`config.mk`:
```
export PLATFORM = asap7
export DESIGN_NAME = couche_substitution_serial
export DESIGN_NICKNAME = d
export VERILOG_FILES = /design/src/rtl/ascon_pack.sv /design/src/rtl/couche_substitution_serial_sbox_lane.sv /design/src/rtl/couche_substitution_serial.sv
export SDC_FILE = /design/constraint.sdc
export NUM_CORES = 1
export LEC_CHECK = 0
export BUFFER_PORTS_ARGS = -buffer_cell BUFx2_ASAP7_75t_R
export CAP_MARGIN = 25
export CORE_UTILIZATION = 50
export CORNER = WC
export CTS_CLUSTER_DIAMETER = 50
export DETAILED_ROUTE_END_ITERATION = 12
export GPL_ROUTABILITY_DRIVEN = 1
export MAX_ROUTING_LAYER = M5
export PLACE_DENSITY = 0.77
export SKIP_LAST_GASP = 1
export SYNTH_ARGS = -nofsm -noshare
export SYNTH_HDL_FRONTEND = slang
export SYNTH_SLANG_ARGS = --single-unit
```
`constraint.sdc`:
```
# times in ps, capacitances in fF
create_clock -name clock_i -period 1480 [get_ports clock_i]
set_input_delay 148 -clock clock_i [delete_from_list [all_inputs] [get_ports clock_i]]
set_output_delay 148 -clock clock_i [all_outputs]
set_load 0.5 [all_outputs]
```
`src/rtl/ascon_pack.sv`:
```
// Shared ASCON types: 320-bit state, 5-bit S-box tables and the substitution FSM encoding.
// Latency: none (types and constants only).
// Backpressure: none. Optional macro ASCON_SUB_INV_EN adds the inverse S-box table.
package ascon_pack;

   // Five 64-bit words; index w selects word w, word 0 is the MSB of every S-box column.
   typedef logic [4:0][63:0] type_state;

   localparam logic [4:0] SBOX [32] = '{
      5'h04, 5'h0b, 5'h1f, 5'h14, 5'h1a, 5'h15, 5'h09, 5'h02,
      5'h1b, 5'h05, 5'h08, 5'h12, 5'h1d, 5'h03, 5'h06, 5'h1c,
      5'h1e, 5'h13, 5'h07, 5'h0e, 5'h00, 5'h0d, 5'h11, 5'h18,
      5'h10, 5'h0c, 5'h01, 5'h19, 5'h16, 5'h0a, 5'h0f, 5'h17
   };

`ifdef ASCON_SUB_INV_EN
   // Exact inverse permutation of SBOX: SBOX_INV[SBOX[x]] == x.
   localparam logic [4:0] SBOX_INV [32] = '{
      5'h14, 5'h1a, 5'h07, 5'h0d, 5'h00, 5'h09, 5'h0e, 5'h12,
      5'h0a, 5'h06, 5'h1d, 5'h01, 5'h19, 5'h15, 5'h13, 5'h1e,
      5'h18, 5'h16, 5'h0b, 5'h11, 5'h03, 5'h05, 5'h1c, 5'h1f,
      5'h17, 5'h1b, 5'h04, 5'h08, 5'h0f, 5'h0c, 5'h10, 5'h02
   };
`endif

   typedef enum logic [1:0] {
      IDLE = 2'd0,
      RUN  = 2'd1,
      DONE = 2'd2
   } type_sub_fsm;

endpackage

```
`src/rtl/couche_substitution_serial_sbox_lane.sv`:
```
// One ASCON S-box lane: 5-bit column in, substituted 5-bit column out (optionally inverse).
// Latency: purely combinational, zero cycles.
// Backpressure: none. The inv input exists only when ASCON_SUB_INV_EN is defined.
module sbox_lane
   import ascon_pack::*;
(
   input  logic [4:0] col,
`ifdef ASCON_SUB_INV_EN
   input  logic       inv,
`endif
   output logic [4:0] col_sub
);

   // Table lookup; inverse table overrides the forward one when selected.
   always_comb begin
      col_sub = SBOX[col];
`ifdef ASCON_SUB_INV_EN
      if (inv) begin
         col_sub = SBOX_INV[col];
      end
`endif
   end

endmodule

```
`src/rtl/couche_substitution_serial.sv`:
```
// Serial ASCON substitution layer: LANES S-box columns per clock over a 320-bit state.
// Latency: 64/LANES + 1 clocks from accepted start to first done_o cycle; all outputs registered.
// Backpressure: start_i only accepted in IDLE or DONE, ignored in RUN. Macro ASCON_SUB_INV_EN adds mode_i.
module couche_substitution_serial
   import ascon_pack::*;
#(
   parameter int LANES = 8
)(
   input  logic      clock_i,
   input  logic      reset_i,
   input  logic      start_i,
   input  type_state sub_i,
`ifdef ASCON_SUB_INV_EN
   input  logic      mode_i,
`endif
   output type_state sub_o,
   output logic      busy_o,
   output logic      done_o
);

   localparam int N  = 64 / LANES;
   localparam int CW = (N > 1) ? $clog2(N) : 1;

   if (LANES != 1 && LANES != 2 && LANES != 4 && LANES != 8 &&
       LANES != 16 && LANES != 32 && LANES != 64) begin : g_bad_lanes
      $error("couche_substitution_serial: LANES must be one of 1,2,4,8,16,32,64");
   end

   type_sub_fsm            state_q;
   type_sub_fsm            state_d;
   logic [CW-1:0]          cnt_q;
   type_state              work_q;
   type_state              work_step;
   logic                   load;
   logic                   step;
   logic                   last;
   logic                   busy_q;
   logic                   done_q;
   logic [5:0]             base;
   logic [LANES-1:0][4:0]  lane_in;
   logic [LANES-1:0][4:0]  lane_out;
`ifdef ASCON_SUB_INV_EN
   logic                   mode_q;
`endif

   assign last = (cnt_q == CW'(N - 1));
   assign base = 6'(int'(cnt_q) * LANES);

   // Next-state decode: start reloads from IDLE or DONE, RUN walks the chunks and ignores start.
   always_comb begin
      state_d = state_q;
      load    = 1'b0;
      step    = 1'b0;
      case (state_q)
         IDLE: begin
            if (start_i) begin
               load    = 1'b1;
               state_d = RUN;
            end
         end
         RUN: begin
            step = 1'b1;
            if (last) begin
               state_d = DONE;
            end
         end
         DONE: begin
            if (start_i) begin
               load    = 1'b1;
               state_d = RUN;
            end
         end
         default: begin
            state_d = IDLE;
         end
      endcase
   end

   // State, chunk counter, work register and registered status flags.
   always_ff @(posedge clock_i) begin
      if (reset_i) begin
         state_q <= IDLE;
         cnt_q   <= '0;
         work_q  <= '0;
         busy_q  <= 1'b0;
         done_q  <= 1'b0;
      end else begin
         state_q <= state_d;
         busy_q  <= (state_d == RUN);
         done_q  <= (state_d == DONE);
         if (load) begin
            work_q <= sub_i;
            cnt_q  <= '0;
         end else if (step) begin
            work_q <= work_step;
            cnt_q  <= last ? '0 : cnt_q + 1'b1;
         end
      end
   end

`ifdef ASCON_SUB_INV_EN
   // Direction is latched with the state so a change on mode_i mid-run has no effect.
   always_ff @(posedge clock_i) begin
      if (reset_i) begin
         mode_q <= 1'b0;
      end else if (load) begin
         mode_q <= mode_i;
      end
   end
`endif

   // Gather the current chunk's columns; word 0 supplies the column MSB.
   always_comb begin
      logic [5:0] col;
      col     = '0;
      lane_in = '0;
      for (int k = 0; k < LANES; k++) begin
         col        = base + 6'(k);
         lane_in[k] = {work_q[0][col], work_q[1][col], work_q[2][col],
                       work_q[3][col], work_q[4][col]};
      end
   end

   // Scatter substituted columns back; columns outside the chunk keep their value.
   always_comb begin
      logic [5:0] col;
      col       = '0;
      work_step = work_q;
      for (int k = 0; k < LANES; k++) begin
         col = base + 6'(k);
         {work_step[0][col], work_step[1][col], work_step[2][col],
          work_step[3][col], work_step[4][col]} = lane_out[k];
      end
   end

   for (genvar k = 0; k < LANES; k++) begin : g_lane
      sbox_lane u_lane (
         .col     (lane_in[k]),
`ifdef ASCON_SUB_INV_EN
         .inv     (mode_q),
`endif
         .col_sub (lane_out[k])
      );
   end

   assign sub_o  = work_q;
   assign busy_o = busy_q;
   assign done_o = done_q;

endmodule

```
==> flow_summary_export.csv, run 1 <==
group,metric,value,unit
timing,fmax,1050,MHz
timing,finalSetupViolCount,0,
finish,final_nets,3403,
min_path,hold_class,"primary input to flop",
cts,cts_resized,0,
synth,syn-cell-area,321,um2
setup_path,ff2ff_path_depth,7,
cts,cts_buffer_depth,3,
setup_path,crit_top_cell,"NOR2x1",
die,core-area,635,um2
timing,hold_viol_final,0,
setup_path,r2r-start,"cnt_q[1]$_SDFFE_PP0P_",
setup_path,worst_setup_path_start_kind,"flop",
flow_run,drv_cap,0,
finish,diodes,0,
cts,cts_root_buffer,"BUFx8",
setup_path,r2r-end,"sub_o[118]$_SDFFE_PP0P_",
global_route,grt_pass1_wl,16700,um
synth,synth_top_area_frac,0.296,
global_route,track_usage,0.240,
cts,cts_setup_buffers,0,
setup_path,worstSetupPathType,"flop to flop",
power_and_ir_drop,total_power,0.721,mW
timing,post-route-min-period,950,ps
cts,cts_buffers,20,
die,start_util,0.505,
setup_path,path_depth,7,
placed_design,gp_congestion,0.719,
finish,syn_to_final_growth,14.9,%
detailed_routing,ant_nets,0,
synth,synth_area_leader_cell,"DFFHQNx1",
setup_path,cpMaxStageDelayCell,"DFFHQNx3",
finish,final_core_util,0.580,
setup_path,crit_path_end_kind,"flop",
global_route,grt_pass1_vias,26500,
timing,fin_tns_setup,0,ps
outcome,violations,"slew limit",
synth,synth-seq-area-share,0.296,
detailed_routing,drtIter0Drc,1074,
outcome,outcome,"complete, but fails checks",
synth,synth_area_leaders,"DFFHQNx1 (30%), AO221x1 (7.2%), AND2x2 (5.7%)",
setup_path,critPathRequiredTime,1587,ps
die,num_io_pins,645,
timing,final_max_slew_viol_count,11,
die,rows,93,
global_route,overflow,0,
setup_path,reg2reg_setup_slack,530,ps
timing,tightest_slew,322,ps
die,dieArea,746,um2
detailed_routing,num_vias,30200,
placed_design,hpwl,9190,um
detailed_routing,first_pass_iters,6,
synth,avgSynthCellArea,0.123,um2
finish,layout-drive-gt1-share,0.407,
setup_path,crit_family,"simple AND/OR/NAND/NOR gates",
setup_path,cp-startpoint,"cnt_q[1]$_SDFFE_PP0P_",
timing,fin_crit_sh,0.642,
setup_path,worst-path-buf-inv,1,
power_and_ir_drop,power_density,1960,nW/um2
synth,ys_ff_latch,325,
cts,clock_latency,132,ps
power_and_ir_drop,max-vdd-ir-drop,887,uV
global_route,grt_max_degree,149,
setup_path,crit_chain,"NOR2x1 -> AND3x2 -> NOR2x1 -> BUFx3 -> AO21x1 -> OR4x1 -> NAND3x1",
cts,postCtsHoldBufs,0,
die,die_h,27.3,um
setup_path,cp_data_arrival_time,1057,ps
placed_design,io_buffers,644,
cts,path_clk_slew,25,ps
timing,rsz0062_at_grt,"no",
cts,cts_sinks,325,
detailed_routing,via_per_inst,9.09,
setup_path,cpPeakStageDelay,166,ps
timing,max_slew_margin,-0.00666,
setup_path,path_max_fanout,41,
power_and_ir_drop,leakage,4560,nW
setup_path,endpoint,"sub_o[118]$_SDFFE_PP0P_",
synth,post_synth_num_cell_types,33,
die,die_x,27.3,um
cts,htree_levels,1,
detailed_routing,wirelength,12100,um
timing,skew,14.0,ps
synth,synth_fp_nets,2931,
detailed_routing,wl_per_cell,3.63,um
cts,cts_tree,"built",
synth,synth_warnings,1,
synth,netlist_instances,2608,
detailed_routing,drc,0,
flip-flops by register name, indices dropped and copies added (netlist names):
signal / count
cnt_q: 3
sub_o: 320
state_q: 2
how the worst min path moves through the flow:
stage | slack, ps | depth (start not counted) | to | from
floorplan | 99 | 3 | sub_o[271]$_SDFFE_PP0P_ | sub_o[271]$_SDFFE_PP0P_
global placement | 103 | 3 | sub_o[185]$_SDFFE_PP0P_ | sub_o[185]$_SDFFE_PP0P_
detailed placement | 105 | 3 | sub_o[185]$_SDFFE_PP0P_ | sub_o[185]$_SDFFE_PP0P_
CTS | 43 | 3 | sub_o[133]$_SDFFE_PP0P_ | sub_i[133]
global route | 39 | 3 | sub_o[189]$_SDFFE_PP0P_ | sub_i[189]
finish | 47 | 3 | sub_o[275]$_SDFFE_PP0P_ | sub_i[275]
power by group:
| group | switching, mW | leakage, nW | internal, mW |
|---|---|---|---|
| clock | 0.0745 | 167 | 0.0841 |
| sequential | 0.0115 | 891 | 0.229 |
| combinational | 0.187 | 3500 | 0.130 |
cells in the final DEF, fill, tap and decap left out, drive strengths merged:
cell type / netlist / layout
BUF: 235 / 716
INV: 366 / 368
DFFHQN: 325 / 325
AND2: 211 / 211
AND3: 169 / 169
NAND2: 164 / 164
AO221: 159 / 159
AO32: 144 / 144
AO21: 130 / 130
OA21: 116 / 116
AOI22: 112 / 112
OAI22: 112 / 112
OA211: 81 / 81
XNOR2: 73 / 73
AOI21: 65 / 65
OR4: 25 / 25
XOR2: 24 / 24
OR3: 18 / 18
AOI211: 16 / 16
OA22: 16 / 16
OR2: 10 / 10
NOR2: 8 / 8
AOI221: 8 / 8
OAI21: 8 / 8
NAND3: 8 / 8
AND4: 4 / 4
AO211: 1 / 1
CKINVDC: 0 / 1
final cells by class:
class | count | area, um2
Fill cell | 3333 | 266
Multi-Input combinational cell | 1682 | 191
Sequential cell | 325 | 94.9
Timing Repair Buffer | 685 | 50.8
Inverter | 366 | 16.1
Clock buffer | 31 | 7.64
Tap cell | 233 | 6.79
Clock inverter | 3 | 0.525
Yosys cell counts (all sizes together):
cell    count
XOR2       24
NAND2     164
NAND3       8
AOI211     16
AO211       1
AOI22     112
AO32      144
AOI221      8
AO221     159
NOR2        8
AND4        4
INV       366
AND3      169
AOI21      65
OA211      81
BUF       235
OA21      116
AND2      211
OAI22     112
OR4        25
XNOR2      73
OR3        18
OA22       16
OR2        10
AO21      130
OAI21       8
DFFHQN    325
worst reg2reg max path: stages, from the launching register on:
cell	delay, ps
DFFHQNx3	166
NOR2x1	133
AND3x2	156
NOR2x1	147
BUFx3	114
AO21x1	110
OR4x1	69
NAND3x1	31
routing by layer:
metal | up-vias | track usage | share of wire | routed length (um)
M7 | - | - | 0 | 0
M2 | 15900 | 0.420 | 0.32 | 3920
M3 | 3405 | 0.371 | 0.46 | 5590
M4 | 557 | 0.0530 | 0.16 | 1910
M5 | 0 | 0.0549 | 0.055 | 662
M6 | 0 | - | 0 | 0
M1 | 10400 | - | - | -
kinds of logic (layout without fill, tap and decap cells):
| kind of cell | Yosys count | in the layout | share of synthesized area |
|---|---|---|---|
| xor+xnor | 97 | 97 | 0.0485 |
| compound gates | 968 | 968 | 0.377 |
| simple gates | 617 | 617 | 0.172 |
| flops | 325 | 325 | 0.296 |
| buf+inv | 601 | 1085 | 0.107 |
metrics by stage:
stage	worst slack, ps	std cells	hold slack [ps]	instance area [um2]
finish	530	3325	46.9	368
detailed placement	571	3290	105	360
global placement	595	3290	103	360
floorplan	894	2608	99.1	321
CTS	562	3324	43.2	368
global route	530	3325	39.4	368
Power figures use the tool's default switching activity.
==> inputs of run 2 (changes only) <==
clock period = 880 ps   (was 1480 ps; I/O delays follow)
==> flow_summary_export.csv, run 2 (synthesized netlist as in run 1, its figures left out) <==
group,metric,value,unit
setup_path,cpPeakStageDelay,138,ps
detailed_routing,drc,0,
power_and_ir_drop,max-vdd-ir-drop,1570,uV
setup_path,cpMaxStageDelayCell,"DFFHQNx3",
die,start_util,0.505,
cts,path_clk_slew,26,ps
finish,final_common_cell,"BUFx2",
finish,register_area,94.9,um2
detailed_routing,wl_m4,2090,um
finish,fillCellCount,3258,
power_and_ir_drop,leakage,4700,nW
detailed_routing,drtIter0Drc,1011,
die,rows,93,
cts,cts_root_buffer,"BUFx8",
setup_path,crit_path_end_kind,"flop",
cts,cts_tree,"built",
cts,cts_setup_buffers,0,
timing,skew,15.1,ps
die,dieArea,746,um2
cts,cts_resized,0,
detailed_routing,via_per_inst,9.01,
finish,final_nets,3532,
setup_path,cp_data_arrival_time,850,ps
placed_design,io_buffers,644,
outcome,outcome,"complete, no violations",
die,num_io_pins,645,
setup_path,crit_family,"compound AO/OA/AOI/OAI gates",
setup_path,worst-path-buf-inv,0,
placed_design,hpwl,9270,um
timing,fin_tns_setup,0,ps
finish,final_core_util,0.595,
cts,cts_buffers,19,
flow_run,drv_cap,0,
timing,post-route-min-period,749,ps
setup_path,worst_setup_path_start_kind,"flop",
detailed_routing,wirelength,12200,um
timing,max_slew_margin,0.0841,
timing,tightest_slew,293,ps
timing,rsz0062_at_grt,"no",
finish,largest_reg_flops,320,
finish,layout-drive-gt1-share,0.431,
cts,cts_sinks,325,
global_route,grt_max_degree,82,
die,die_x,27.3,um
timing,fin_crit_sh,0.851,
cts,postCtsHoldBufs,112,
setup_path,critPathRequiredTime,981,ps
finish,multi_input_area,191,um2
cts,clock_latency,131,ps
cts,cts_buffer_depth,3,
timing,fmax,1340,MHz
finish,mostFrequentLayoutCells,"BUFx2 (796), INVx1 (362), DFFHQNx1 (322)",
detailed_routing,m3_length,5630,um
detailed_routing,first_pass_iters,5,
timing,holdWs,11.2,ps
global_route,grt_pass1_vias,27200,
timing,finalSetupViolCount,0,
global_route,overflow,0,
power_and_ir_drop,power_density,3210,nW/um2
timing,final_max_slew_viol_count,0,
detailed_routing,wl_per_cell,3.54,um
setup_path,crit_chain,"NOR2x1 -> OA211x2 -> AO21x1 -> AOI211x1 -> XNOR2x2 -> XOR2x2 -> AND3x1 -> OA211x2",
die,core-area,635,um2
detailed_routing,m2Wirelength,3820,um
global_route,track_usage,0.244,
setup_path,path_max_fanout,17,
timing,hold_viol_final,0,
detailed_routing,ant_nets,0,
placed_design,gp_congestion,0.718,
detailed_routing,num_vias,31100,
min_path,hold_class,"primary input to flop",
cts,htree_levels,1,
setup_path,worstSetupPathType,"flop to flop",
finish,diodes,0,
global_route,grt_pass1_wl,16900,um
setup_path,crit_top_cell,"OA211x2",
die,die_h,27.3,um
finish,syn_to_final_growth,17.8,%
run 2: cell count changes in the layout (fill, tap and decap cells not counted):
cell          change
BUFx2           +125
BUFx3             +5
BUFx4f            -5
BUFx5             +4
BUFx16f           -3
BUFx24            +2
INVx3             +2
BUFx10            +1
CKINVDCx5p33      -1
INVx5             -1
run 2: area by class of cell:
cell class | count | area share
flip-flops and latches | 325 | 0.251
multi-input cells | 1682 | 0.507
well taps | 233 | 0.0180
repair buffers | 815 | 0.161
clock inverters | 3 | 0.000657
inverters | 366 | 0.0428
clock buffers | 30 | 0.0195
run 2: path summary, 6_finish.rpt:
path                                                 to  slack, ps  cells after the start                     from
worst max register to register   sub_o[53]$_SDFFE_PP0P_        131                      8    cnt_q[1]$_SDFFE_PP0P_
worst min-delay path            sub_o[114]$_SDFFE_PP0P_         11                      4               sub_i[114]
worst min register to register  sub_o[266]$_SDFFE_PP0P_        105                      3  sub_o[266]$_SDFFE_PP0P_
worst max-delay path             sub_o[53]$_SDFFE_PP0P_        131                      8    cnt_q[1]$_SDFFE_PP0P_
run 2: power breakdown:
group	internal, mW	total (mW)	switching, mW
registers	0.385	0.404	0.0188
clock network	0.137	0.259	0.122
logic	0.224	0.550	0.322
total	0.746	1.21	0.463
run 2: routing by layer:
layer,part of all wire,vias up,GRT usage
M7,0,-,-
M6,0,0,-
M5,0.057,0,0.0578
M4,0.17,606,0.0584
M3,0.46,3705,0.375
M2,0.31,16200,0.422
M1,-,10600,-
run 2: worst min-delay path: stages:
cell     delay (ps)
BUFx2            24
AOI21x1          13
OR2x2            26
NAND3x1          11
run 2: metrics by stage:
step | worst slack [ps] | cell area [um2] | total power [mW] | cells
2_1_floorplan | 294 | 321 | 0.804 | 2608
3_3_place_gp | 157 | 361 | 0.939 | 3308
3_5_place_dp | 148 | 361 | 0.943 | 3308
4_1_cts | 140 | 377 | 1.20 | 3453
5_1_grt | 116 | 378 | 1.23 | 3454
6_report | 131 | 378 | 1.21 | 3454
==> inputs of run 3 (changes only) <==
CTS_BUF_LIST = BUFx2_ASAP7_75t_R   (was unset)
clock period = 700 ps   (was 880 ps; I/O delays follow)
==> flow_summary_export.csv, run 3 (synthesized netlist as in run 1, its figures left out) <==
group,metric,value,unit
outcome,outcome,"complete, no violations",
finish,layout-drive-gt1-share,0.557,
detailed_routing,wl_per_cell,3.20,um
detailed_routing,first_pass_iters,5,
setup_path,ff2ff_path_depth,10,
timing,max_slew_margin,0.0142,
global_route,grt_pass1_wl,18800,um
setup_path,reg2reg_setup_slack,7,ps
timing,fin_crit_sh,0.990,
finish,final_nets,4415,
die,num_io_pins,645,
setup_path,path_max_fanout,31,
setup_path,worst_setup_path_start_kind,"flop",
power_and_ir_drop,power_density,3530,nW/um2
finish,final_common_cell,"BUFx2",
timing,post-route-min-period,693,ps
cts,cts_tree,"built",
global_route,grt_pass1_vias,31700,
die,dieArea,746,um2
cts,cts_buffer_depth,3,
detailed_routing,drtIter0Drc,1160,
finish,mostFrequentLayoutCells,"BUFx2 (1690), INVx1 (362), DFFHQNx1 (321)",
detailed_routing,via_per_inst,8.39,
power_and_ir_drop,leakage,5570,nW
power_and_ir_drop,max-vdd-ir-drop,1460,uV
setup_path,crit_path_end_kind,"flop",
setup_path,cpMaxStageDelayCell,"DFFHQNx3",
placed_design,pre_cts_ws,9.15,ps
cts,cts_buffers,56,
cts,htree_levels,2,
die,core-area,635,um2
timing,hold_viol_final,0,
die,start_util,0.505,
setup_path,r2r-end,"sub_o[148]$_SDFFE_PP0P_",
setup_path,endpoint,"sub_o[148]$_SDFFE_PP0P_",
timing,fmax,1440,MHz
finish,syn_to_final_growth,37.3,%
die,die_x,27.3,um
timing,skew,23.1,ps
cts,path_clk_slew,46,ps
setup_path,critPathRequiredTime,850,ps
global_route,overflow,0,
power_and_ir_drop,clockPowerShare,0.169,
detailed_routing,ant_nets,0,
die,rows,93,
setup_path,worstSetupPathType,"flop to flop",
flow_run,drv_cap,0,
placed_design,gp_congestion,0.759,
power_and_ir_drop,seqPwrFrac,0.325,
detailed_routing,num_vias,36600,
die,die_h,27.3,um
timing,setup_slack,6.90,ps
finish,postLayoutCellArea,440,um2
detailed_routing,m3_length,6560,um
setup_path,cpPeakStageDelay,137,ps
power_and_ir_drop,power.internal,0.921,mW
global_route,track_usage,0.270,
setup_path,crit_chain,"BUFx10 -> BUFx12f -> AND2x2 -> AO21x1 -> OA22x2 -> NAND2x1 -> XNOR2x2 -> XNOR2x2 -> OAI22x1 -> BUFx2",
cts,clock_latency,181,ps
timing,rsz0062_at_grt,"no",
setup_path,cp-startpoint,"cnt_q[0]$_SDFFE_PP0P_",
cts,cts_root_buffer,"BUFx2",
finish,diodes,0,
power_and_ir_drop,pwr-share-comb,0.506,
setup_path,r2r-start,"cnt_q[0]$_SDFFE_PP0P_",
setup_path,crit_top_cell,"XNOR2x2",
detailed_routing,drc,0,
timing,finalSetupViolCount,0,
finish,final_core_util,0.693,
setup_path,cp_data_arrival_time,843,ps
finish,largest_reg_flops,320,
placed_design,hpwl,9310,um
detailed_routing,wirelength,14000,um
placed_design,placed_cell_area,366,um2
placed_design,io_buffers,644,
power_and_ir_drop,p_switching,0.627,mW
timing,fin_tns_setup,0,ps
detailed_routing,m2Wirelength,3940,um
detailed_routing,wl_m4,2490,um
global_route,grt_max_degree,81,
cts,cts_sinks,325,
timing,final_max_slew_viol_count,0,
timing,tightest_slew,315,ps
min_path,hold_class,"primary input to flop",
power_and_ir_drop,swShare,0.404,
[run 3: cell types whose count changed in the layout (fill, tap and decap cells not counted), sizes merged]
| cell | before | now |
|---|---|---|
| BUF | 845 | 1741 |
| INV | 369 | 384 |
[run 3: worst min path at each step]
stage                            startpoint  cells after the start                 endpoint
finish                           sub_i[182]                      6  sub_o[182]$_SDFFE_PP0P_
global route                      sub_i[43]                      5   sub_o[43]$_SDFFE_PP0P_
detailed placement  sub_o[295]$_SDFFE_PP0P_                      3  sub_o[295]$_SDFFE_PP0P_
floorplan                        sub_i[167]                      2  sub_o[167]$_SDFFE_PP0P_
CTS                               sub_i[94]                      3   sub_o[94]$_SDFFE_PP0P_
global placement    sub_o[185]$_SDFFE_PP0P_                      3  sub_o[185]$_SDFFE_PP0P_
[run 3: area by class of cell]
cell class,count,area [um2]
fillers,2938,195
multi-input cells,1682,192
repair buffers,1661,124
flip-flops and latches,325,94.9
inverters,366,16.1
well taps,233,6.79
clock buffers,80,5.83
clock inverters,18,1.08
[run 3: timing repair]
| action | 4_1_cts | 5_1_grt |
|---|---|---|
| setup buffers | 0 | 13 |
| cloned | 0 | 0 |
| resized for setup | 1 | 14 |
| endpoints found under the hold margin | 320 | 161 |
| setup endpoints to repair | 9 | 134 |
| pin swaps | 0 | 11 |
| hold buffers | 692 | 208 |
[run 3: power by group through the flow]
stage	clock (mW)	sequential, mW	combinational [mW]
global route	0.273	0.505	0.801
floorplan	0	0.516	0.495
finish	0.263	0.504	0.786
detailed placement	0	0.521	0.672
global placement	0	0.520	0.665
CTS	0.254	0.503	0.734
[run 3: routing by layer]
metal,track usage,up-vias,part of all wire
M7,-,-,0
M6,-,0,0
M5,0.0838,0,0.070
M4,0.0673,948,0.18
M3,0.420,4633,0.47
M2,0.445,18600,0.28
M1,-,12400,-
[run 3: through the flow]
step	power, mW	hold slack [ps]	std cells
finish	1.55	14.2	4365
global route	1.58	-0.559	4365
CTS	1.49	-32.7	4144
detailed placement	1.19	105	3354
global placement	1.19	104	3354
floorplan	1.01	78.5	2608
[run 3: critical path: cells and delay by family (launching register included)]
kind / cells / cell delay, ps
AOI/OAI and AO/OA: 3 / 109
DFF: 1 / 137
and+or+nand+nor: 2 / 77
buffers and inverters: 3 / 154
xor gates and xnor gates: 2 / 166
